This design was run with modified .lib files in place of the original ASAP7 PDK's. Gate delays, capacitances and power were changed (see the excerpt below), so these are not the results of the original ASAP7. The PDK's .lef, .gds and wire RC files are unchanged.

File: config.mk
export PLATFORM = asap7
export DESIGN_NAME = hdlc_protocol_monitor
export DESIGN_NICKNAME = d
export VERILOG_FILES = /design/src/rtl/hdlc_protocol_monitor.sv
export SDC_FILE = /design/constraint.sdc
export NUM_CORES = 1
export LEC_CHECK = 0
export ABC_AREA = 1
export BUFFER_PORTS_ARGS = -buffer_cell BUFx2_ASAP7_75t_R
export CAP_MARGIN = 40
export CORE_ASPECT_RATIO = 1.2
export CORE_MARGIN = 1.2
export CORE_UTILIZATION = 55
export CORNER = TC
export DETAILED_ROUTE_END_ITERATION = 7
export PLACE_DENSITY = 0.78
export SYNTH_ARGS = -nofsm -noshare
export SYNTH_HDL_FRONTEND = slang
export SYNTH_SLANG_ARGS = --single-unit
export TC_NLDM_LIB_FILES = /design/modified/asap7sc7p5t_AO_RVT_TT_nldm_211120.lib /design/modified/asap7sc7p5t_INVBUF_RVT_TT_nldm_220122.lib /design/modified/asap7sc7p5t_OA_RVT_TT_nldm_211120.lib /design/modified/asap7sc7p5t_SIMPLE_RVT_TT_nldm_211120.lib /design/modified/asap7sc7p5t_SEQ_RVT_TT_nldm_220123.lib
File: constraint.sdc
# times in ps, capacitances in fF
create_clock -name Clk -period 1430 [get_ports Clk]
set_input_delay 71.5 -clock Clk [delete_from_list [all_inputs] [get_ports Clk]]
set_output_delay 71.5 -clock Clk [all_outputs]
set_load 5 [all_outputs]
File: src/rtl/hdlc_protocol_monitor.sv
// ---------------------------------------------------------------------------
// HdlcProtocolMonitor
//   Watches CH independent HDLC bit streams alongside the status outputs of
//   the HDLC engine under observation and flags protocol violations in four
//   classes: missed flag detect, missed abort detect, missing zero insertion
//   inside a frame, and line held low while idle.
//
// Ports
//   Clk          sole clock, rising edge
//   Rst          asynchronous active-high reset
//   En           global check enable
//   CheckEn[3:0] per-class enable: [0] flag, [1] abort, [2] zero-ins, [3] idle
//   Clear        synchronous clear of counters and sticky bits
//   Line         serial bit per channel
//   ValidFrame   engine status per channel: inside a frame body
//   FlagDetect   engine status per channel: flag seen
//   AbortDetect  engine status per channel: abort seen
//   ErrPulse     one-cycle pulse per channel with any error
//   ErrCode      per-channel nibble of failing classes, 0 when no pulse
//   ErrCnt       per-channel saturating error count, channel c at [c*CNT_W +: CNT_W]
//   ErrTotal     saturating sum of error pulses across channels
//   Sticky       per-class OR of all errors since reset/Clear
// ---------------------------------------------------------------------------
module hdlc_protocol_monitor #(
  parameter int CH       = 2,
  parameter int CNT_W    = 16,
  parameter int FLAG_LAT = 2,
  parameter int IDLE_LEN = 8
) (
  input  logic                  Clk,
  input  logic                  Rst,
  input  logic                  En,
  input  logic [3:0]            CheckEn,
  input  logic                  Clear,
  input  logic [CH-1:0]         Line,
  input  logic [CH-1:0]         ValidFrame,
  input  logic [CH-1:0]         FlagDetect,
  input  logic [CH-1:0]         AbortDetect,
  output logic [CH-1:0]         ErrPulse,
  output logic [4*CH-1:0]       ErrCode,
  output logic [CH*CNT_W-1:0]   ErrCnt,
  output logic [CNT_W-1:0]      ErrTotal,
  output logic [3:0]            Sticky
);

  localparam int               IDLE_W  = $clog2(IDLE_LEN + 1);
  localparam int               SUM_W   = CNT_W + 4;
  localparam logic [CNT_W-1:0] CNT_MAX = '1;
  localparam logic [7:0]       FLAG_PAT  = 8'h7E;
  localparam logic [7:0]       ABORT_PAT = 8'h7F;

  logic [7:0]          hist_q      [CH];
  logic [7:0]          hist_d      [CH];
  logic [FLAG_LAT-1:0] flagPipe_q  [CH];
  logic [FLAG_LAT-1:0] flagPipe_d  [CH];
  logic [FLAG_LAT-1:0] abortPipe_q [CH];
  logic [FLAG_LAT-1:0] abortPipe_d [CH];
  logic [2:0]          ones_q      [CH];
  logic [2:0]          ones_d      [CH];
  logic [IDLE_W-1:0]   idle_q      [CH];
  logic [IDLE_W-1:0]   idle_d      [CH];
  logic [3:0]          code_q      [CH];
  logic [3:0]          code_d      [CH];
  logic [CNT_W-1:0]    cnt_q       [CH];
  logic [CNT_W-1:0]    cnt_d       [CH];
  logic [CH-1:0]       pulse_q, pulse_d;
  logic [CNT_W-1:0]    total_q, total_d;
  logic [3:0]          sticky_q, sticky_d;
  logic [3:0]          anyCode;
  logic [3:0]          classGate;
  logic [SUM_W-1:0]    sum;

  // Next-state and error evaluation for every channel. The history includes
  // the current Line bit so a pattern matches in the cycle its last bit
  // arrives; matches ride a FLAG_LAT-deep pipeline and are judged against the
  // engine's detect outputs when they fall out of its far end.
  always_comb begin
    pulse_d   = '0;
    anyCode   = '0;
    classGate = CheckEn & {4{En}};
    sum       = SUM_W'(total_q);
    for (int c = 0; c < CH; c++) begin
      hist_d[c]      = {hist_q[c][6:0], Line[c]};
      flagPipe_d[c]  = FLAG_LAT'({flagPipe_q[c], hist_d[c] == FLAG_PAT});
      abortPipe_d[c] = FLAG_LAT'({abortPipe_q[c], hist_d[c] == ABORT_PAT});

      if (ValidFrame[c] && Line[c]) begin
        ones_d[c] = (ones_q[c] == 3'd6) ? 3'd6 : ones_q[c] + 3'd1;
      end else begin
        ones_d[c] = 3'd0;
      end

      if (ValidFrame[c]) begin
        idle_d[c] = '0;
      end else begin
        idle_d[c] = (idle_q[c] == IDLE_W'(IDLE_LEN)) ? idle_q[c] : idle_q[c] + IDLE_W'(1);
      end

      code_d[c] = classGate & {
        (idle_q[c] == IDLE_W'(IDLE_LEN)) && !Line[c],
        (ones_q[c] == 3'd5) && Line[c] && ValidFrame[c],
        abortPipe_q[c][FLAG_LAT-1] && !AbortDetect[c],
        flagPipe_q[c][FLAG_LAT-1] && !FlagDetect[c]
      };
      pulse_d[c] = |code_d[c];
      anyCode    = anyCode | code_d[c];

      if (Clear) begin
        cnt_d[c] = '0;
      end else if (pulse_d[c] && (cnt_q[c] != CNT_MAX)) begin
        cnt_d[c] = cnt_q[c] + CNT_W'(1);
      end else begin
        cnt_d[c] = cnt_q[c];
      end

      sum = sum + SUM_W'(pulse_d[c]);
    end

    // The sum is formed wide so a saturated total plus several channels
    // cannot wrap before the clamp.
    if (Clear) begin
      total_d  = '0;
      sticky_d = '0;
    end else begin
      total_d  = (sum > SUM_W'(CNT_MAX)) ? CNT_MAX : sum[CNT_W-1:0];
      sticky_d = sticky_q | anyCode;
    end
  end

  // History resets to all ones so no pattern can be assembled from bits seen
  // before reset; clearing the pipelines drops any pending expectation.
  always_ff @(posedge Clk or posedge Rst) begin
    if (Rst) begin
      for (int c = 0; c < CH; c++) begin
        hist_q[c]      <= 8'hFF;
        flagPipe_q[c]  <= '0;
        abortPipe_q[c] <= '0;
        ones_q[c]      <= '0;
        idle_q[c]      <= '0;
        code_q[c]      <= '0;
        cnt_q[c]       <= '0;
      end
      pulse_q  <= '0;
      total_q  <= '0;
      sticky_q <= '0;
    end else begin
      for (int c = 0; c < CH; c++) begin
        hist_q[c]      <= hist_d[c];
        flagPipe_q[c]  <= flagPipe_d[c];
        abortPipe_q[c] <= abortPipe_d[c];
        ones_q[c]      <= ones_d[c];
        idle_q[c]      <= idle_d[c];
        code_q[c]      <= code_d[c];
        cnt_q[c]       <= cnt_d[c];
      end
      pulse_q  <= pulse_d;
      total_q  <= total_d;
      sticky_q <= sticky_d;
    end
  end

  for (genvar g = 0; g < CH; g++) begin : gPack
    assign ErrCode[g*4 +: 4]       = code_q[g];
    assign ErrCnt[g*CNT_W +: CNT_W] = cnt_q[g];
  end

  assign ErrPulse = pulse_q;
  assign ErrTotal = total_q;
  assign Sticky   = sticky_q;

endmodule

File: asap7_excerpts/config.mk
# From asap7/config.mk (excerpt)
# The design's config.mk overrides what is set with ?=.
export DONT_USE_CELLS          = *x1p*_ASAP7* *xp*_ASAP7*
export DONT_USE_CELLS          += SDF* ICG*
export IO_PLACER_H             ?= M4
export IO_PLACER_V             ?= M5
export PLACE_DENSITY ?= 0.60
export MIN_ROUTING_LAYER       ?= M2
export MIN_CLK_ROUTING_LAYER   ?= M4
export MAX_ROUTING_LAYER       ?= M7
File: asap7_excerpts/tech.lef
# From asap7/lef/asap7_tech_1x_201209.lef (excerpt)
LAYER M2
  TYPE ROUTING ;
  DIRECTION HORIZONTAL ;
  WIDTH 0.018 ;
  PITCH 0.045 0.036 ;
END M2
LAYER M3
  TYPE ROUTING ;
  DIRECTION VERTICAL ;
  PITCH 0.036 ;
  WIDTH 0.018 ;
END M3
LAYER M4
  TYPE ROUTING ;
  DIRECTION HORIZONTAL ;
  PITCH 0.048 ;
  WIDTH 0.024 ;
END M4
LAYER M5
  TYPE ROUTING ;
  DIRECTION VERTICAL ;
  PITCH 0.048 ;
  WIDTH 0.024 ;
END M5
LAYER M6
  TYPE ROUTING ;
  DIRECTION HORIZONTAL ;
  PITCH 0.064 ;
  WIDTH 0.032 ;
END M6
LAYER M7
  TYPE ROUTING ;
  DIRECTION VERTICAL ;
  PITCH 0.064 ;
  WIDTH 0.032 ;
  TYPE ROUTING ;
  DIRECTION VERTICAL ;
END M7
# From asap7/lef/asap7sc7p5t_28_R_1x_220121a.lef (excerpt)
SITE asap7sc7p5t
  CLASS CORE ;
  SIZE 0.054 BY 0.270 ;
END asap7sc7p5t
File: asap7_excerpts/setRC.tcl
# From asap7/setRC.tcl (excerpt)
# Resistance in kohm and capacitance in fF, per um of wire. Final timing uses extracted values instead.
set_layer_rc -layer M2 -resistance 4.62311E-02 -capacitance 1.84542E-01
set_layer_rc -layer M3 -resistance 3.63251E-02 -capacitance 1.53955E-01
set_layer_rc -layer M4 -resistance 2.03083E-02 -capacitance 1.89434E-01
set_layer_rc -layer M5 -resistance 1.93005E-02 -capacitance 1.71593E-01
set_layer_rc -layer M6 -resistance 1.18619E-02 -capacitance 1.76146E-01
set_layer_rc -layer M7 -resistance 1.25311E-02 -capacitance 1.47030E-01
set_wire_rc -signal -resistance 3.23151E-02 -capacitance 1.73323E-01
set_wire_rc -clock -resistance 5.13971E-02 -capacitance 1.44549E-01
File: asap7_excerpts/modified/cells.lib
/* modified .lib: these are not the original PDK's values */
/* An excerpt, not the whole library; the values are the modified ones that the flow read. Cells:
   for some kinds of gate, the type with the most instances after synthesis of the first run. Some
   cells of the worst setup path after synthesis of the first run are included. Delay tables are
   given for some arcs of that path, cut to the rows and columns near its slews and loads. Of an
   arc's conditions, only those that set its delay on the path are kept. Further tables are
   examples, with their first few index points only. All files have the units and conditions of the
   first. Everything else is left out. */
/* /design/modified/asap7sc7p5t_AO_RVT_TT_nldm_211120.lib (modified) */
library (asap7sc7p5t_AO_RVT_TT_nldm_211120) {
  delay_model : table_lookup;
  capacitive_load_unit (1,ff);
  leakage_power_unit : "1pW";
  time_unit : "1ps";
  voltage_unit : "1V";
  input_threshold_pct_fall : 50;
  input_threshold_pct_rise : 50;
  nom_voltage : 0.7;
  output_threshold_pct_fall : 50;
  output_threshold_pct_rise : 50;
  slew_lower_threshold_pct_fall : 10;
  slew_lower_threshold_pct_rise : 10;
  slew_upper_threshold_pct_fall : 90;
  slew_upper_threshold_pct_rise : 90;
  lu_table_template (delay_template_7x7_x1) {
    variable_1 : input_net_transition;
    variable_2 : total_output_net_capacitance;
  }
  cell (AO21x1_ASAP7_75t_R) {
    area : 0.08748;
    leakage_power () {
      value : 105.56;
    }
    pin (Y) {
      direction : output;
      function : "(A1 * A2) + (B)";
      timing () {
        related_pin : "A1";
        timing_sense : positive_unate;
        timing_type : combinational;
        cell_rise (delay_template_7x7_x1) {
          index_1 ("5, 10, 20");
          index_2 ("0.72, 1.44, 2.88");
          values ( \
            "21.0356, 25.1644, 32.6668", \
            "22.4334, 26.5601, 34.0556", \
            "25.0009, 29.132, 36.6427" \
          );
        }
      }
    }
    pin (A1) {
      direction : input;
      capacitance : 0.539344;
      rise_capacitance : 0.539344;
      fall_capacitance : 0.531055;
    }
    pin (A2) {
      direction : input;
      capacitance : 0.552919;
      rise_capacitance : 0.552919;
      fall_capacitance : 0.552522;
    }
    pin (B) {
      direction : input;
      capacitance : 0.553615;
      rise_capacitance : 0.547575;
      fall_capacitance : 0.553615;
    }
  }
}
/* /design/modified/asap7sc7p5t_INVBUF_RVT_TT_nldm_220122.lib (modified) */
library (asap7sc7p5t_INVBUF_RVT_TT_nldm_211120) {
  lu_table_template (delay_template_7x7_x1) {
    variable_1 : input_net_transition;
    variable_2 : total_output_net_capacitance;
  }
  power_lut_template (power_template_7x7_x1) {
    variable_1 : input_transition_time;
    variable_2 : total_output_net_capacitance;
  }
  cell (BUFx2_ASAP7_75t_R) {
    area : 0.0729;
    leakage_power () {
      value : 189.632;
    }
    pin (Y) {
      direction : output;
      function : "A";
      timing () {
        related_pin : "A";
        timing_sense : positive_unate;
        timing_type : combinational;
        cell_rise (delay_template_7x7_x1) {
          index_1 ("10, 20");
          index_2 ("1.44, 2.88, 5.76");
          values ( \
            "16.855, 19.7787, 25.259", \
            "19.7649, 22.7083, 28.0662" \
          );
        }
      }
    }
    pin (A) {
      direction : input;
      capacitance : 0.59305;
      rise_capacitance : 0.59305;
      fall_capacitance : 0.592995;
    }
  }
  cell (INVx1_ASAP7_75t_R) {
    area : 0.04374;
    leakage_power () {
      value : 50.1356;
    }
    pin (Y) {
      direction : output;
      function : "!A";
      timing () {
        related_pin : "A";
        timing_sense : negative_unate;
        timing_type : combinational;
        cell_rise (delay_template_7x7_x1) {
          index_1 ("10, 20, 40");
          index_2 ("1.44, 2.88, 5.76");
          values ( \
            "17.54, 26.1425, 43.3944", \
            "23.0556, 31.9585, 49.0108", \
            "31.2549, 42.6365, 60.3425" \
          );
        }
      }
      internal_power () {
        related_pin : "A";
        rise_power (power_template_7x7_x1) {
          index_1 ("5, 10");
          index_2 ("0.72, 1.44");
          values ( \
            "0.122792, 0.126005", \
            "0.117399, 0.12043" \
          );
        }
      }
    }
    pin (A) {
      direction : input;
      capacitance : 0.588932;
      rise_capacitance : 0.588932;
      fall_capacitance : 0.588665;
    }
  }
}
/* /design/modified/asap7sc7p5t_OA_RVT_TT_nldm_211120.lib (modified) */
library (asap7sc7p5t_OA_RVT_TT_nldm_211120) {
  lu_table_template (delay_template_7x7_x1) {
    variable_1 : input_net_transition;
    variable_2 : total_output_net_capacitance;
  }
  power_lut_template (power_template_7x7_x1) {
    variable_1 : input_transition_time;
    variable_2 : total_output_net_capacitance;
  }
  cell (OA21x2_ASAP7_75t_R) {
    area : 0.10206;
    pin (Y) {
      direction : output;
      function : "(A1 * B) + (A2 * B)";
      timing () {
        related_pin : "A1";
        timing_sense : positive_unate;
        timing_type : combinational;
        cell_rise (delay_template_7x7_x1) {
          index_1 ("5, 10");
          index_2 ("1.44, 2.88");
          values ( \
            "21.2452, 24.9598", \
            "22.7771, 26.4892" \
          );
        }
      }
    }
    pin (A1) {
      direction : input;
      capacitance : 0.52695;
      rise_capacitance : 0.519788;
      fall_capacitance : 0.52695;
    }
    pin (A2) {
      direction : input;
      capacitance : 0.555646;
      rise_capacitance : 0.554728;
      fall_capacitance : 0.555646;
    }
    pin (B) {
      direction : input;
      capacitance : 0.544021;
      rise_capacitance : 0.544021;
      fall_capacitance : 0.536855;
    }
  }
  cell (OAI21x1_ASAP7_75t_R) {
    area : 0.11664;
    leakage_power () {
      value : 149.891;
    }
    pin (Y) {
      direction : output;
      function : "(!A1 * !A2) + (!B)";
      internal_power () {
        related_pin : "B";
        when : "(!A1 * A2)";
        rise_power (power_template_7x7_x1) {
          index_1 ("5, 10, 20");
          index_2 ("0.72, 1.44, 2.88");
          values ( \
            "0.329816, 0.333358, 0.33905", \
            "0.320209, 0.326624, 0.328956", \
            "0.316034, 0.317909, 0.325305" \
          );
        }
      }
    }
    pin (A1) {
      direction : input;
      capacitance : 1.05678;
      rise_capacitance : 1.05678;
      fall_capacitance : 1.0422;
    }
    pin (A2) {
      direction : input;
      capacitance : 0.904872;
      rise_capacitance : 0.904872;
      fall_capacitance : 0.904801;
    }
    pin (B) {
      direction : input;
      capacitance : 1.18816;
      rise_capacitance : 1.18612;
      fall_capacitance : 1.18816;
    }
  }
}
/* /design/modified/asap7sc7p5t_SIMPLE_RVT_TT_nldm_211120.lib (modified) */
library (asap7sc7p5t_SIMPLE_RVT_TT_nldm_211120) {
  lu_table_template (delay_template_7x7_x1) {
    variable_1 : input_net_transition;
    variable_2 : total_output_net_capacitance;
  }
  cell (AND3x1_ASAP7_75t_R) {
    area : 0.08748;
    leakage_power () {
      value : 130.988;
    }
    pin (Y) {
      direction : output;
      function : "(A * B * C)";
      timing () {
        related_pin : "A";
        timing_sense : positive_unate;
        timing_type : combinational;
        cell_rise (delay_template_7x7_x1) {
          index_1 ("40, 80, 160");
          index_2 ("1.44, 2.88, 5.76");
          values ( \
            "52.5016, 62.3757, 80.2506", \
            "62.4627, 72.4176, 90.6483", \
            "76.7149, 86.7962, 104.933" \
          );
        }
      }
    }
    pin (A) {
      direction : input;
      capacitance : 0.518984;
      rise_capacitance : 0.51841;
      fall_capacitance : 0.518984;
    }
    pin (B) {
      direction : input;
      capacitance : 0.486653;
      rise_capacitance : 0.486653;
      fall_capacitance : 0.476169;
    }
    pin (C) {
      direction : input;
      capacitance : 0.486015;
      rise_capacitance : 0.486015;
      fall_capacitance : 0.474564;
    }
  }
  cell (FAx1_ASAP7_75t_R) {
    area : 0.20412;
    leakage_power () {
      value : 265.236;
    }
    pin (CON) {
      direction : output;
      function : "(!A * !B) + (!A * !CI) + (!B * !CI)";
      timing () {
        related_pin : "CI";
        timing_sense : negative_unate;
        timing_type : combinational;
        when : "(!A * B)";
        cell_rise (delay_template_7x7_x1) {
          index_1 ("40, 80");
          index_2 ("1.44, 2.88");
          values ( \
            "55.155, 72.8565", \
            "72.3232, 93.3469" \
          );
        }
      }
    }
    pin (SN) {
      direction : output;
      function : "(A * B * !CI) + (A * !B * CI) + (!A * B * CI) + (!A * !B * !CI)";
    }
    pin (A) {
      direction : input;
      capacitance : 2.24716;
      rise_capacitance : 2.24265;
      fall_capacitance : 2.24716;
    }
    pin (B) {
      direction : input;
      capacitance : 2.45595;
      rise_capacitance : 2.45491;
      fall_capacitance : 2.45595;
    }
    pin (CI) {
      direction : input;
      capacitance : 1.83819;
      rise_capacitance : 1.83553;
      fall_capacitance : 1.83819;
    }
  }
  cell (NAND2x1_ASAP7_75t_R) {
    area : 0.08748;
    leakage_power () {
      value : 74.8131;
    }
    pin (Y) {
      direction : output;
      function : "(!A) + (!B)";
      timing () {
        related_pin : "A";
        timing_sense : negative_unate;
        timing_type : combinational;
        cell_fall (delay_template_7x7_x1) {
          index_1 ("40, 80, 160, 320");
          index_2 ("1.44, 2.88");
          values ( \
            "25.9315, 34.1963", \
            "32.6155, 43.1927", \
            "39.8891, 54.728", \
            "45.4586, 66.8328" \
          );
        }
      }
    }
    pin (A) {
      direction : input;
      capacitance : 1.13871;
      rise_capacitance : 1.13871;
      fall_capacitance : 1.09707;
    }
    pin (B) {
      direction : input;
      capacitance : 1.13888;
      rise_capacitance : 1.13717;
      fall_capacitance : 1.13888;
    }
  }
  cell (NOR2x1_ASAP7_75t_R) {
    area : 0.08748;
    leakage_power () {
      value : 91.0897;
    }
    pin (Y) {
      direction : output;
      function : "(!A * !B)";
      timing () {
        related_pin : "B";
        timing_sense : negative_unate;
        timing_type : combinational;
        cell_rise (delay_template_7x7_x1) {
          index_1 ("20, 40");
          index_2 ("1.44, 2.88");
          values ( \
            "25.7951, 35.2455", \
            "33.2747, 45.4128" \
          );
        }
      }
    }
    pin (A) {
      direction : input;
      capacitance : 0.86117;
      rise_capacitance : 0.828819;
      fall_capacitance : 0.86117;
    }
    pin (B) {
      direction : input;
      capacitance : 0.874775;
      rise_capacitance : 0.874775;
      fall_capacitance : 0.872651;
    }
  }
  cell (OR3x1_ASAP7_75t_R) {
    area : 0.08748;
    leakage_power () {
      value : 74.0899;
    }
    pin (Y) {
      direction : output;
      function : "(A) + (B) + (C)";
    }
    pin (A) {
      direction : input;
      capacitance : 0.621084;
      rise_capacitance : 0.621084;
      fall_capacitance : 0.618883;
    }
    pin (B) {
      direction : input;
      capacitance : 0.580715;
      rise_capacitance : 0.56883;
      fall_capacitance : 0.580715;
    }
    pin (C) {
      direction : input;
      capacitance : 0.581015;
      rise_capacitance : 0.568022;
      fall_capacitance : 0.581015;
    }
  }
  cell (OR4x1_ASAP7_75t_R) {
    area : 0.10206;
    pin (Y) {
      direction : output;
      function : "(A) + (B) + (C) + (D)";
      timing () {
        related_pin : "C";
        timing_sense : positive_unate;
        timing_type : combinational;
        cell_fall (delay_template_7x7_x1) {
          index_1 ("10, 20, 40, 80");
          index_2 ("0.72, 1.44");
          values ( \
            "41.4648, 46.0239", \
            "43.7289, 48.3052", \
            "48.0502, 52.6118", \
            "54.7733, 59.5385" \
          );
        }
      }
    }
    pin (A) {
      direction : input;
      capacitance : 0.625984;
      rise_capacitance : 0.625984;
      fall_capacitance : 0.622123;
    }
    pin (B) {
      direction : input;
      capacitance : 0.579448;
      rise_capacitance : 0.568128;
      fall_capacitance : 0.579448;
    }
    pin (C) {
      direction : input;
      capacitance : 0.575166;
      rise_capacitance : 0.56388;
      fall_capacitance : 0.575166;
    }
    pin (D) {
      direction : input;
      capacitance : 0.595594;
      rise_capacitance : 0.582532;
      fall_capacitance : 0.595594;
    }
  }
  cell (TIEHIx1_ASAP7_75t_R) {
    area : 0.04374;
    leakage_power () {
      value : 0.876833;
    }
    pin (H) {
      direction : output;
      function : "1";
    }
  }
  cell (XOR2x2_ASAP7_75t_R) {
    area : 0.16038;
    leakage_power () {
      value : 260.832;
    }
    pin (Y) {
      direction : output;
      function : "(A * !B) + (!A * B)";
      timing () {
        related_pin : "A";
        timing_sense : negative_unate;
        timing_type : combinational;
        when : "B";
        cell_rise (delay_template_7x7_x1) {
          index_1 ("5, 10, 20");
          index_2 ("1.44, 2.88, 5.76");
          values ( \
            "31.2014, 34.8988, 41.2212", \
            "32.7842, 36.4749, 42.8008", \
            "35.9425, 39.5938, 45.9088" \
          );
        }
      }
    }
    pin (A) {
      direction : input;
      capacitance : 0.976087;
      rise_capacitance : 0.889496;
      fall_capacitance : 0.976087;
    }
    pin (B) {
      direction : input;
      capacitance : 1.03035;
      rise_capacitance : 1.03035;
      fall_capacitance : 1.0222;
    }
  }
}
/* /design/modified/asap7sc7p5t_SEQ_RVT_TT_nldm_220123.lib (modified) */
library (asap7sc7p5t_SEQ_RVT_TT_nldm_220123) {
  lu_table_template (delay_template_7x7) {
    variable_1 : input_net_transition;
    variable_2 : total_output_net_capacitance;
  }
  power_lut_template (passive_power_template_7x1) {
    variable_1 : input_transition_time;
  }
  cell (DFFASRHQNx1_ASAP7_75t_R) {
    area : 0.37908;
    leakage_power () {
      value : 253.928;
    }
    pin (QN) {
      direction : output;
      function : "IQN";
      timing () {
        related_pin : "CLK";
        timing_sense : non_unate;
        timing_type : rising_edge;
        cell_rise (delay_template_7x7) {
          index_1 ("5, 10");
          index_2 ("1.44, 2.88, 5.76");
          values ( \
            "66.6377, 76.7019, 93.3483", \
            "68.6708, 78.7419, 95.3893" \
          );
        }
      }
    }
    pin (CLK) {
      direction : input;
      capacitance : 0.421238;
      rise_capacitance : 0.421238;
      fall_capacitance : 0.419597;
      internal_power () {
        when : "(!D * !RESETN * !SETN * !QN)";
        rise_power (passive_power_template_7x1) {
          index_1 ("5, 10, 20");
          values ( \
            "0.240313, 0.237697, 0.233305" \
          );
        }
      }
    }
    pin (D) {
      direction : input;
      capacitance : 0.511128;
      rise_capacitance : 0.511128;
      fall_capacitance : 0.508467;
    }
    pin (RESETN) {
      direction : input;
      capacitance : 0.673209;
      rise_capacitance : 0.673209;
      fall_capacitance : 0.670965;
    }
    pin (SETN) {
      direction : input;
      capacitance : 0.9823;
      rise_capacitance : 0.980288;
      fall_capacitance : 0.9823;
    }
    ff (IQN,IQNN) {
      clear : "!SETN";
      clocked_on : "CLK";
      next_state : "!D";
      preset : "!RESETN";
    }
  }
}
The following results are with the modified .lib, not the original.
---- The excerpt's cells in the synthesized netlist of the first run ----
instances and area
  cell type         count  total area (µm²)
  INVx1             114    4.986
  DFFASRHQNx1       98     37.150
  OAI21x1           54     6.299
  OR3x1             30     2.624
  AND3x1            26     2.274
  NOR2x1            22     1.925
  NAND2x1           21     1.837
  OA21x2            19     1.939
  BUFx2             17     1.239
  XOR2x2            14     2.245
  AO21x1            12     1.050
  OR4x1             9      0.919
  FAx1              1      0.204
  TIEHIx1           1      0.044
  other types (15)  61     7.130
  all cells         499    71.865

---- Slew, load and delay along the worst setup path after synthesis of the first run ----
Ideal clock, no wire load.
start of the path
  path kind ............................... register to register
  clock arrival at the launching flip-flop .. 0.0 ps
arc by arc
  cell type    pins       transitions   slew at the input (ps)  fanout  load capacitance (fF)  arc delay (ps)  arrival at the output (ps)
  DFFASRHQNx1  CLK to QN  rise to rise  0.0                     4       2.11                   69.3            69.3
  INVx1        A to Y     rise to fall  38.2                    3       1.68                   28.0            97.2
  OR4x1        C to Y     fall to fall  30.8                    2       1.14                   48.7            145.9
  OR3x1        A to Y     fall to fall  19.2                    2       1.05                   34.8            180.7
  INVx1        A to Y     fall to rise  15.9                    4       2.06                   24.6            205.3
  OR4x1        B to Y     rise to rise  33.0                    1       0.59                   23.6            228.9
  BUFx2        A to Y     rise to rise  10.6                    6       4.40                   22.8            251.7
  INVx1        A to Y     rise to fall  20.6                    3       3.57                   31.4            283.2
  FAx1         CI to CON  fall to rise  41.4                    2       2.14                   64.3            347.5
  NAND2x1      A to Y     rise to fall  101.9                   3       2.47                   43.0            390.5
  OR3x1        A to Y     fall to fall  55.4                    3       2.98                   54.2            444.7
  NOR2x1       B to Y     fall to rise  30.9                    3       1.82                   32.8            477.4
  AND3x1       A to Y     rise to rise  42.6                    3       1.59                   54.2            531.6
  INVx1        A to Y     rise to fall  33.0                    2       1.16                   22.2            553.8
  OR3x1        A to Y     fall to fall  24.0                    2       1.51                   38.8            592.6
  XOR2x2       A to Y     fall to rise  19.8                    1       0.52                   33.5            626.1
  OA21x2       A1 to Y    rise to rise  9.1                     1       0.51                   20.1            646.2
end of the path
  data arrival time ....................... 646.2 ps
  required time ........................... 1407.8 ps
  path slack .............................. 761.6 ps

The following results are with the modified .lib, not the original.
==> results.json, run 1 <==
{
  "synth-simple-area-share_pct": 17.9,
  "syn_to_final_growth_pct": 17.7,
  "synth_top_area_share_pct": 51.7,
  "grt_usage_pct": 8.63,
  "route.vias.total": 4913,
  "drt_iter0_markers": 95,
  "tightest_slew_ps": 260,
  "ys_ff_latch": 98,
  "synth-xor-area-share_pct": 3.35,
  "irDropWorstVdd_uv": 521,
  "crit_path_frequent_cell": "INVx1",
  "synth_area_per_cell_um2": 0.144,
  "critical_path_required_ps": 1466,
  "grt_overflow_total": 0,
  "critPathTopFamily": "simple AND/OR/NAND/NOR gates",
  "gp_congestion": 0.555,
  "clock_path_buffers": 2,
  "synthArstFlopShare_pct": 100,
  "cts_made_buffers": 9,
  "synthAdderAreaFrac_pct": 0.284,
  "worst_hold_slack_ps": 13.1,
  "synthFlopType": "DFFASRHQNx1",
  "grt_max_degree": 53,
  "postLayoutSetupSlackWorst_ps": 679,
  "clock_latency_ps": 58,
  "hold_class": "in2reg",
  "crit_type": "reg2reg",
  "total_power_mw": 0.0883,
  "p_leak_nw": 63.0,
  "ys_seq_area_share_pct": 51.7,
  "std_cell_rows": 45,
  "cp-end-kind": "register",
  "synthTopCellsByArea": "DFFASRHQNx1, OAI21x1, INVx1",
  "pre_cts_ws_ps": 683,
  "max_freq_ghz": 1.33,
  "initial_core_util_pct": 57.0,
  "synth_compound_area_share_pct": 17.6,
  "grt_pass1_wl_um": 2200,
  "synth_cells": 499,
  "die_w_um": 12.8,
  "antenna_cells": 0,
  "max-slew-margin-rel_pct": 18.6,
  "crit_buf_inv": 3,
  "synth_comb_area_leader": "simple AND/OR/NAND/NOR gates",
  "hpwl_um": 1030,
  "postRouteAntennaNets": 0,
  "crit_chain": "INVx1, OR4x1, OR3x1, INVx1, OR4x1, INVx1, FAx1, NAND2x1, OR3x1, NOR2x1, AND3x1, AND2x2, AO21x1, AND2x2",
  "dr.pass1.iters": 4,
  "cp_max_fo": 13,
  "cts.sinks": 98,
  "core_area_um2": 126,
  "slowest_delay_ps": 80,
  "yosysTopAreaCell": "DFFASRHQNx1",
  "routedWlPerCell_um": 1.76,
  "finalCritPeriodShare_pct": 52.5,
  "post_cts_resized": 0,
  "die_h_um": 14.9,
  "cts_root_buf": "BUFx4",
  "port_buffers": 77,
  "clk_pin_slew_worst_paths_ps": 25,
  "die_area_um2": 191,
  "finalHoldViolations": 0,
  "finalCriticalPeriod_ps": 751,
  "htree_levels": 3,
  "power.density_nw_per_um2": 1040,
  "max-cap-violations": 0,
  "cp.arrival_ps": 787,
  "via_per_inst": 6.46,
  "startpoint_type": "register",
  "outcome": "finished, final reports clean",
  "yosysMostFrequentCell": "INVx1",
  "drc": 0,
  "synthTopCellsByCount": "INVx1, DFFASRHQNx1, OAI21x1",
  "drive_gt1_share_pct": 23.0,
  "cts_setup_buffers": 0,
  "yosysWarnings": 1,
  "synth_cell_types": 29,
  "totalWireLength_um": 1340,
  "cts_hold_buf": 0,
  "cp_slowest_cell": "DFFASRHQNx1",
  "setup_violations": 0,
  "fin_util_pct": 67.2,
  "rsz0062_at_grt": "no",
  "cts_tree": "done",
  "finClkSkew_ps": 4.23,
  "pin_count": 78,
  "finalSetupTns_ps": 0,
  "final_max_slew_viol_count": 0,
  "nNetsFinal": 684,
  "first_global_vias": 4641,
  "syn_area_um2": 71.9
}
-- worst paths after layout --
| path | depth (start not counted) | slack [ps] | startpoint | endpoint |
|---|---|---|---|---|
| setup / recovery | 14 | 679 | idle_q[0]$_DFFE_PP0P_ | ErrTotal[9]$_DFF_PP0_ |
| hold / removal | 1 | 13 | Line[0] | hist_d[9]$_DFF_PP1_ |
| setup reg to reg | 14 | 679 | idle_q[0]$_DFFE_PP0P_ | ErrTotal[9]$_DFF_PP0_ |
| hold reg to reg | 1 | 60 | flagPipe_d[3]$_DFF_PP0_ | flagPipe_q[3]$_DFF_PP0_ |
| max in group asynchronous | 3 | 1221 | Rst | hist_d[10]$_DFF_PP1_ |
| min in group asynchronous | 2 | 41 | Rst | ErrCnt[17]$_DFFE_PP0P_ |
-- report_power, final --
| group | total [mW] | internal, mW | leakage, nW | switching [mW] |
|---|---|---|---|---|
| Clock | 0.0353 | 0.0103 | 2.15 | 0.0250 |
| Sequential | 0.0443 | 0.0435 | 12.7 | 0.000717 |
| Combinational | 0.00869 | 0.00190 | 48.2 | 0.00674 |
| Total | 0.0883 | 0.0558 | 63.0 | 0.0325 |
-- routing by layer --
layer,global-route usage [%],vias to the layer above,wire (µm)
M7,0,-,0
M6,0,0,0
M5,2.34,0,38
M4,2.41,51,117
M3,18.3,299,708
M2,18.9,2727,473
M1,-,1836,-
-- registers in the layout, summed over array words and instances (netlist names) --
register and count:
idle_q 8, hist_d 14, Sticky 4, ErrCode 8
flagPipe_q 2, abortPipe_q 2, abortPipe_d 2, ones_q 6
flagPipe_d 2, ErrPulse 2, ErrTotal 16, ErrCnt 32
-- area by class of cell --
class	count	area, µm²
Timing Repair Buffer	78	5.70
Inverter	117	5.25
Sequential cell	98	37.1
Clock inverter	5	0.365
Tap cell	90	2.62
Fill cell	691	41.4
Clock buffer	10	1.06
Multi-Input combinational cell	265	28.2
Tie cell	98	4.29
-- per-stage QoR --
stage / cells / instance area [µm²]
after global routing: 761 / 84.6
after global placement: 746 / 83.2
final: 761 / 84.6
after detailed placement: 746 / 83.2
after floorplan: 596 / 76.1
after CTS: 761 / 84.6
-- worst register-to-register path, stage by stage (launching register included) --
cell and delay, ps:
DFFASRHQNx1 80, INVx1 32, OR4x1 52, OR3x1 37
INVx1 27, OR4x1 46, INVx1 49, FAx1 79
NAND2x1 48, OR3x1 55, NOR2x1 36, AND3x1 59
AND2x2 67, AO21x1 34, AND2x2 31
-- placed cells by master, fill, tap and decap left out --
cell type | Yosys | layout
AND5x1 | 7 | 7
OAI21x1 | 54 | 54
OR5x1 | 2 | 2
XNOR2x2 | 1 | 1
AND2x2 | 11 | 11
AO21x1 | 12 | 12
OR4x1 | 9 | 9
INVx2 | 1 | 2
OR2x2 | 2 | 2
XOR2x2 | 14 | 14
TIEHIx1 | 1 | 98
INVx4 | 0 | 3
AOI211x1 | 8 | 8
BUFx4 | 0 | 9
DFFASRHQNx1 | 98 | 98
NOR2x1 | 22 | 22
NAND2x1 | 21 | 21
BUFx2 | 17 | 77
INVx1 | 114 | 113
AND4x1 | 5 | 5
AOI21x1 | 10 | 10
NOR3x1 | 1 | 1
OR3x1 | 30 | 30
INVx3 | 2 | 4
NAND2x2 | 2 | 2
BUFx3 | 1 | 1
OA211x2 | 7 | 7
OA21x2 | 19 | 19
AND3x1 | 26 | 26
BUFx6f | 0 | 1
NOR2x2 | 1 | 1
FAx1 | 1 | 1
-- logic make-up (layout without fill, tap and decap cells) --
group / count (synthesis) / count (layout)
DFF: 98 / 98
adders and majority gates: 1 / 1
AOI/OAI and AO/OA: 110 / 110
buffers and inverters: 135 / 210
and+or+nand+nor: 139 / 139
xor gates and xnor gates: 15 / 15
other: 1 / 98
Power figures use the tool's default switching activity.
==> run 2, diff against run 1 <==
--- a/config.mk
+++ b/config.mk
@@ -10,7 +10,7 @@
 export CAP_MARGIN = 40
 export CORE_ASPECT_RATIO = 1.2
 export CORE_MARGIN = 1.2
-export CORE_UTILIZATION = 55
+export CORE_UTILIZATION = 52
 export CORNER = TC
 export DETAILED_ROUTE_END_ITERATION = 7
 export PLACE_DENSITY = 0.78
==> constraint.sdc (replaced) <==
# times in ps, capacitances in fF
create_clock -name Clk -period 618 [get_ports Clk]
set_input_delay 30.9 -clock Clk [delete_from_list [all_inputs] [get_ports Clk]]
set_output_delay 30.9 -clock Clk [all_outputs]
set_load 5 [all_outputs]
The following results are with the modified .lib, not the original.
==> run 2 against run 1 <==
  * Fmax rose by 22%
  * Global-route usage barely moved
  * Sequential share of layout area fell by 2.2 points
  * Clock power rose to 3.0 times the previous value
  * Clock-buffer cell count did not move
  * Flip-flop and latch count did not move
  * Critical path depth rose by 1
  * Clock skew rose by 1.4 ps
  * Critical path type unchanged
  * Highest routed layer unchanged
==> results.json, run 2 (synthesis gave the netlist of run 1 again) <==
{
  "via_per_inst": 6.36,
  "multi_input_area_um2": 28.3,
  "reg2reg_slack_ps": 1,
  "hpwl_um": 1050,
  "combPwrFrac_pct": 10.2,
  "critical_path_required_ps": 658,
  "placed_area_um2": 84.8,
  "dr.pass1.iters": 4,
  "finClkSkew_ps": 5.64,
  "max-slew-margin-rel_pct": 42.6,
  "postRouteAntennaNets": 0,
  "switching_share_pct": 39.0,
  "grt_overflow_total": 0,
  "irDropWorstVdd_uv": 1150,
  "cts.sinks": 98,
  "cts_tree": "done",
  "cts_root_buf": "BUFx4",
  "finalCritPeriodShare_pct": 99.8,
  "core_area_um2": 135,
  "seqCellArea_um2": 37.1,
  "p_leak_nw": 71.2,
  "die_w_um": 13.1,
  "drc": 0,
  "grt_pass1_wl_um": 2320,
  "initial_core_util_pct": 53.2,
  "mostFrequentLayoutCells": "INVx1, DFFASRHQNx1, TIEHIx1, BUFx2, OAI21x1",
  "nNetsFinal": 718,
  "grt_max_degree": 68,
  "cp-end-kind": "register",
  "final_max_slew_viol_count": 0,
  "drive_gt1_share_pct": 27.9,
  "cp_max_fo": 3,
  "finalSetupTns_ps": 0,
  "setup_violations": 0,
  "largest_register_ff_count": 32,
  "route.vias.total": 5091,
  "finalHoldViolations": 0,
  "max-cap-violations": 0,
  "drt_iter0_markers": 115,
  "power.density_nw_per_um2": 2580,
  "clk_pin_slew_worst_paths_ps": 28,
  "clock_latency_ps": 61,
  "p_int_mw": 0.140,
  "outcome": "finished, final reports clean",
  "first_global_vias": 4851,
  "antenna_cells": 0,
  "rsz0062_at_grt": "yes",
  "htree_levels": 3,
  "std_cell_rows": 47,
  "die_h_um": 15.3,
  "crit_type": "reg2reg",
  "die_area_um2": 201,
  "cts_made_buffers": 9,
  "worst_hold_slack_ps": 3.66,
  "switchingPower_mw": 0.0899,
  "startpoint_type": "register",
  "routedWlPerCell_um": 1.76,
  "gp_congestion": 0.584,
  "grt_usage_pct": 8.65,
  "tightest_slew_ps": 184,
  "mostFrequentLayoutCell": "INVx1",
  "clock_path_buffers": 2,
  "pin_count": 78,
  "postLayoutCellArea_um2": 89.1,
  "max_freq_ghz": 1.62,
  "finalCriticalPeriod_ps": 617,
  "pwr-share-seq_pct": 44.2,
  "hold_class": "in2reg",
  "totalWireLength_um": 1410,
  "cp.arrival_ps": 657,
  "port_buffers": 77,
  "clockPowerShare_pct": 45.6,
  "syn_to_final_growth_pct": 24.0,
  "fillCellCount": 708
}
## run 2: worst max-delay path, stage by stage (launching register included)
cell and delay, ps:
DFFASRHQNx1 78, AND2x4 39, INVx2 11, OR3x1 35, OR3x1 40, INVx2 21, NOR2x2 31, FAx1 66
NAND2x1 36, OR3x1 45, NOR2x1 26, AND3x1 51, INVx1 24, OR3x1 40, XOR2x2 34, OA21x2 20
## run 2: area by class of cell
type	instances	share of cell area [%]
inverter	117	5.99
timing repair buffer	112	9.62
sequential	98	41.7
tap	94	3.08
tie	98	4.81
clock buffer	10	1.39
clock inverter	6	1.72
multi-input combinational	265	31.7
## run 2: path summary, 6_finish.rpt
check | startpoint | end | cells past startpoint
worst max-delay path | idle_q[5]$_DFFE_PP0P_ | ErrTotal[10]$_DFF_PP0_ | 15
worst min-delay path | AbortDetect[1] | ErrCode[5]$_DFF_PP0_ | 3
worst max register to register | idle_q[5]$_DFFE_PP0P_ | ErrTotal[10]$_DFF_PP0_ | 15
worst min register to register | flagPipe_d[1]$_DFF_PP0_ | flagPipe_q[1]$_DFF_PP0_ | 1
max in group asynchronous | Rst | hist_d[6]$_DFF_PP1_ | 5
min in group asynchronous | Rst | ErrCnt[27]$_DFFE_PP0P_ | 4
## run 2: power by group through the flow
stage | clock (mW) | combinational, mW | sequential (mW)
after floorplan | 0 | 0.0160 | 0.105
after global placement | 0 | 0.0205 | 0.105
after detailed placement | 0 | 0.0210 | 0.105
after CTS | 0.106 | 0.0222 | 0.102
after global routing | 0.112 | 0.0252 | 0.102
final | 0.105 | 0.0235 | 0.102
## run 2: through the flow
stage          worst slack, ps  cells  total power [mW]  utilization (%)
6_report                  1.04    800             0.230             66.0
5_1_grt                  -18.2    800             0.239             66.0
2_1_floorplan            -24.5    596             0.121                -
4_1_cts                  0.481    795             0.230             65.6
3_3_place_gp              5.44    766             0.126             62.8
3_5_place_dp             -8.57    766             0.126             62.8
## run 2: per-layer routing
layer	vias up	track usage, %	wire (µm)
M1	1905	-	-
M2	2805	19.1	499
M3	322	18.6	741
M4	59	2.11	128
M5	0	2.15	37
M6	0	0	0
M7	-	0	0
## run 2: what timing repair did
action,4_1_cts,5_1_grt
setup buffers,2,5
endpoints found under the setup margin,2,2
hold buffers,11,0
pin swaps,2,6
gates resized for setup,1,3
hold endpoints to repair,32,0
==> run 3, diff against run 2 <==
--- a/config.mk
+++ b/config.mk
@@ -6,7 +6,7 @@
 export NUM_CORES = 1
 export LEC_CHECK = 0
 export ABC_AREA = 1
-export BUFFER_PORTS_ARGS = -buffer_cell BUFx2_ASAP7_75t_R
+export BUFFER_PORTS_ARGS = -buffer_cell BUFx3_ASAP7_75t_R
 export CAP_MARGIN = 40
 export CORE_ASPECT_RATIO = 1.2
 export CORE_MARGIN = 1.2
The following results are with the modified .lib, not the original.
==> run 3 against run 2 <==
  * Routed wire length decreased by 1.7%
  * Core utilization rose by 0.55 points
  * Critical path depth stayed put
  * Clock power down 6%
  * Fmax is 0.67% higher
  * Largest power group is now registers
==> results.json, run 3 (synthesis gave the netlist of run 1 again) <==
{
  "outcome": "finished, final reports clean",
  "postRouteAntennaNets": 0,
  "crit_type": "reg2reg",
  "multi_input_area_um2": 28.3,
  "hold_class": "in2reg",
  "crit_chain": "INVx2, OR4x1, OR3x1, INVx2, OR4x1, INVx2, FAx1, NAND2x1, OR3x1, NOR2x1, AND3x1, INVx1, OR3x1, XOR2x2, OA21x2",
  "final_max_slew_viol_count": 0,
  "p_leak_nw": 77.7,
  "cp_slowest_cell": "DFFASRHQNx1",
  "switching_share_pct": 40.0,
  "finalCriticalPeriod_ps": 613,
  "die_area_um2": 201,
  "fillCellCount": 730,
  "rsz0062_at_grt": "yes",
  "worst_hold_slack_ps": 4.95,
  "first_global_vias": 4885,
  "cts_tree": "done",
  "finalCritPeriodShare_pct": 99.2,
  "die_h_um": 15.3,
  "combPwrFrac_pct": 10.4,
  "critical_path_required_ps": 659,
  "clock_latency_ps": 60,
  "seqCellArea_um2": 37.1,
  "route.vias.total": 5034,
  "htree_levels": 3,
  "clockPowerShare_pct": 44.0,
  "via_per_inst": 6.28,
  "clk_pin_slew_worst_paths_ps": 27,
  "power.density_nw_per_um2": 2480,
  "syn_to_final_growth_pct": 25.1,
  "p_int_mw": 0.134,
  "grt_usage_pct": 8.65,
  "max-cap-violations": 0,
  "drive_gt1_share_pct": 28.0,
  "reg2reg_slack_ps": 5,
  "pwr-share-seq_pct": 45.6,
  "grt_pass1_wl_um": 2310,
  "fin_util_pct": 66.6,
  "total_power_mw": 0.223,
  "drt_iter0_markers": 100,
  "gp_congestion": 0.572,
  "critPathTopFamily": "simple AND/OR/NAND/NOR gates",
  "switchingPower_mw": 0.0893,
  "grt_overflow_total": 0,
  "finalHoldViolations": 0,
  "pin_count": 78,
  "antenna_cells": 0,
  "routedWlPerCell_um": 1.72,
  "totalWireLength_um": 1380,
  "cp_max_fo": 3,
  "cts_root_buf": "BUFx4",
  "cts.sinks": 98,
  "mostFrequentLayoutCell": "INVx1",
  "crit_buf_inv": 4,
  "tightest_slew_ps": 195,
  "cts_made_buffers": 9,
  "max_freq_ghz": 1.63,
  "setup_violations": 0,
  "grt_max_degree": 54,
  "drc": 0,
  "r2r_cells": 15,
  "core_area_um2": 135,
  "port_buffers": 77,
  "largest_register_ff_count": 32,
  "cp-end-kind": "register",
  "nNetsFinal": 720,
  "finClkSkew_ps": 4.92,
  "slowest_delay_ps": 80,
  "mostFrequentLayoutCells": "INVx1, BUFx3, DFFASRHQNx1, TIEHIx1, OAI21x1",
  "startpoint_type": "register",
  "cp.arrival_ps": 654,
  "irDropWorstVdd_uv": 1100,
  "hpwl_um": 1060,
  "max-slew-margin-rel_pct": 39.2,
  "die_w_um": 13.1,
  "initial_core_util_pct": 53.2,
  "dr.pass1.iters": 3,
  "cp.depth": 15,
  "min_path_cells": 4,
  "std_cell_rows": 47,
  "clock_path_buffers": 2
}
-- run 3: changes by cell type in the layout (fill, tap and decap cells not counted), sizes merged --
cell / previous run / this run
INV: 119 / 121
BUF: 122 / 123
CKINVDC: 4 / 3
-- run 3: per-stage QoR --
step	instance area, µm²	instances	worst slack (ps)	setup TNS, ps
after detailed placement	86.0	767	-7.87	-8.06
after global placement	86.0	767	5.95	0
after global routing	89.9	802	-14.7	-24.5
after floorplan	76.2	596	-24.5	-49.1
after CTS	89.4	797	2.89	0
final	89.9	802	5.14	0
-- run 3: power by group through the flow --
stage                     Combinational (mW)  Clock, mW  Sequential, mW
final                                 0.0232     0.0982           0.102
after CTS                             0.0225     0.0995           0.102
after floorplan                       0.0160          0           0.105
after global routing                  0.0248      0.105           0.102
after global placement                0.0210          0           0.105
after detailed placement              0.0213          0           0.105
-- run 3: path summary, 6_finish.rpt --
check,end,startpoint
max,ErrTotal[10]$_DFF_PP0_,idle_q[0]$_DFFE_PP0P_
min,idle_q[7]$_DFFE_PP0P_,ValidFrame[0]
max reg2reg,ErrTotal[10]$_DFF_PP0_,idle_q[0]$_DFFE_PP0P_
min reg2reg,abortPipe_q[1]$_DFF_PP0_,abortPipe_d[1]$_DFF_PP0_
max in group asynchronous,ErrTotal[9]$_DFF_PP0_,Rst
min in group asynchronous,flagPipe_d[1]$_DFF_PP0_,Rst
-- run 3: cell type report --
type | count | share of cell area, %
flip-flops and latches | 98 | 41.3
multi-input cells | 265 | 31.5
repair buffers | 114 | 10.9
inverters | 117 | 5.92
tie cells | 98 | 4.77
well taps | 94 | 3.05
clock inverters | 7 | 1.54
clock buffers | 9 | 1.02
-- run 3: worst register-to-register path: stages (launching register included) --
cell and delay, ps:
DFFASRHQNx1 80, INVx2 22, OR4x1 49, OR3x1 39
INVx2 18, OR4x1 26, INVx2 25, FAx1 62
NAND2x1 34, OR3x1 44, NOR2x1 27, AND3x1 49
INVx1 23, OR3x1 40, XOR2x2 35, OA21x2 20
-- run 3: metal layers --
layer,up-vias,routed length (µm),GRT usage (%)
M5,0,33,2.00
M7,-,0,0
M6,0,0,0
M2,2817,498,18.1
M4,49,105,2.73
M3,259,746,19.1
M1,1909,-,-
-- run 3: repair_timing --
item	in CTS	in global routing
hold endpoints to repair	14	1
setup buffers	3	4
pin swaps	2	1
setup endpoints to repair	2	14
hold buffers	11	1
resized for setup	1	2
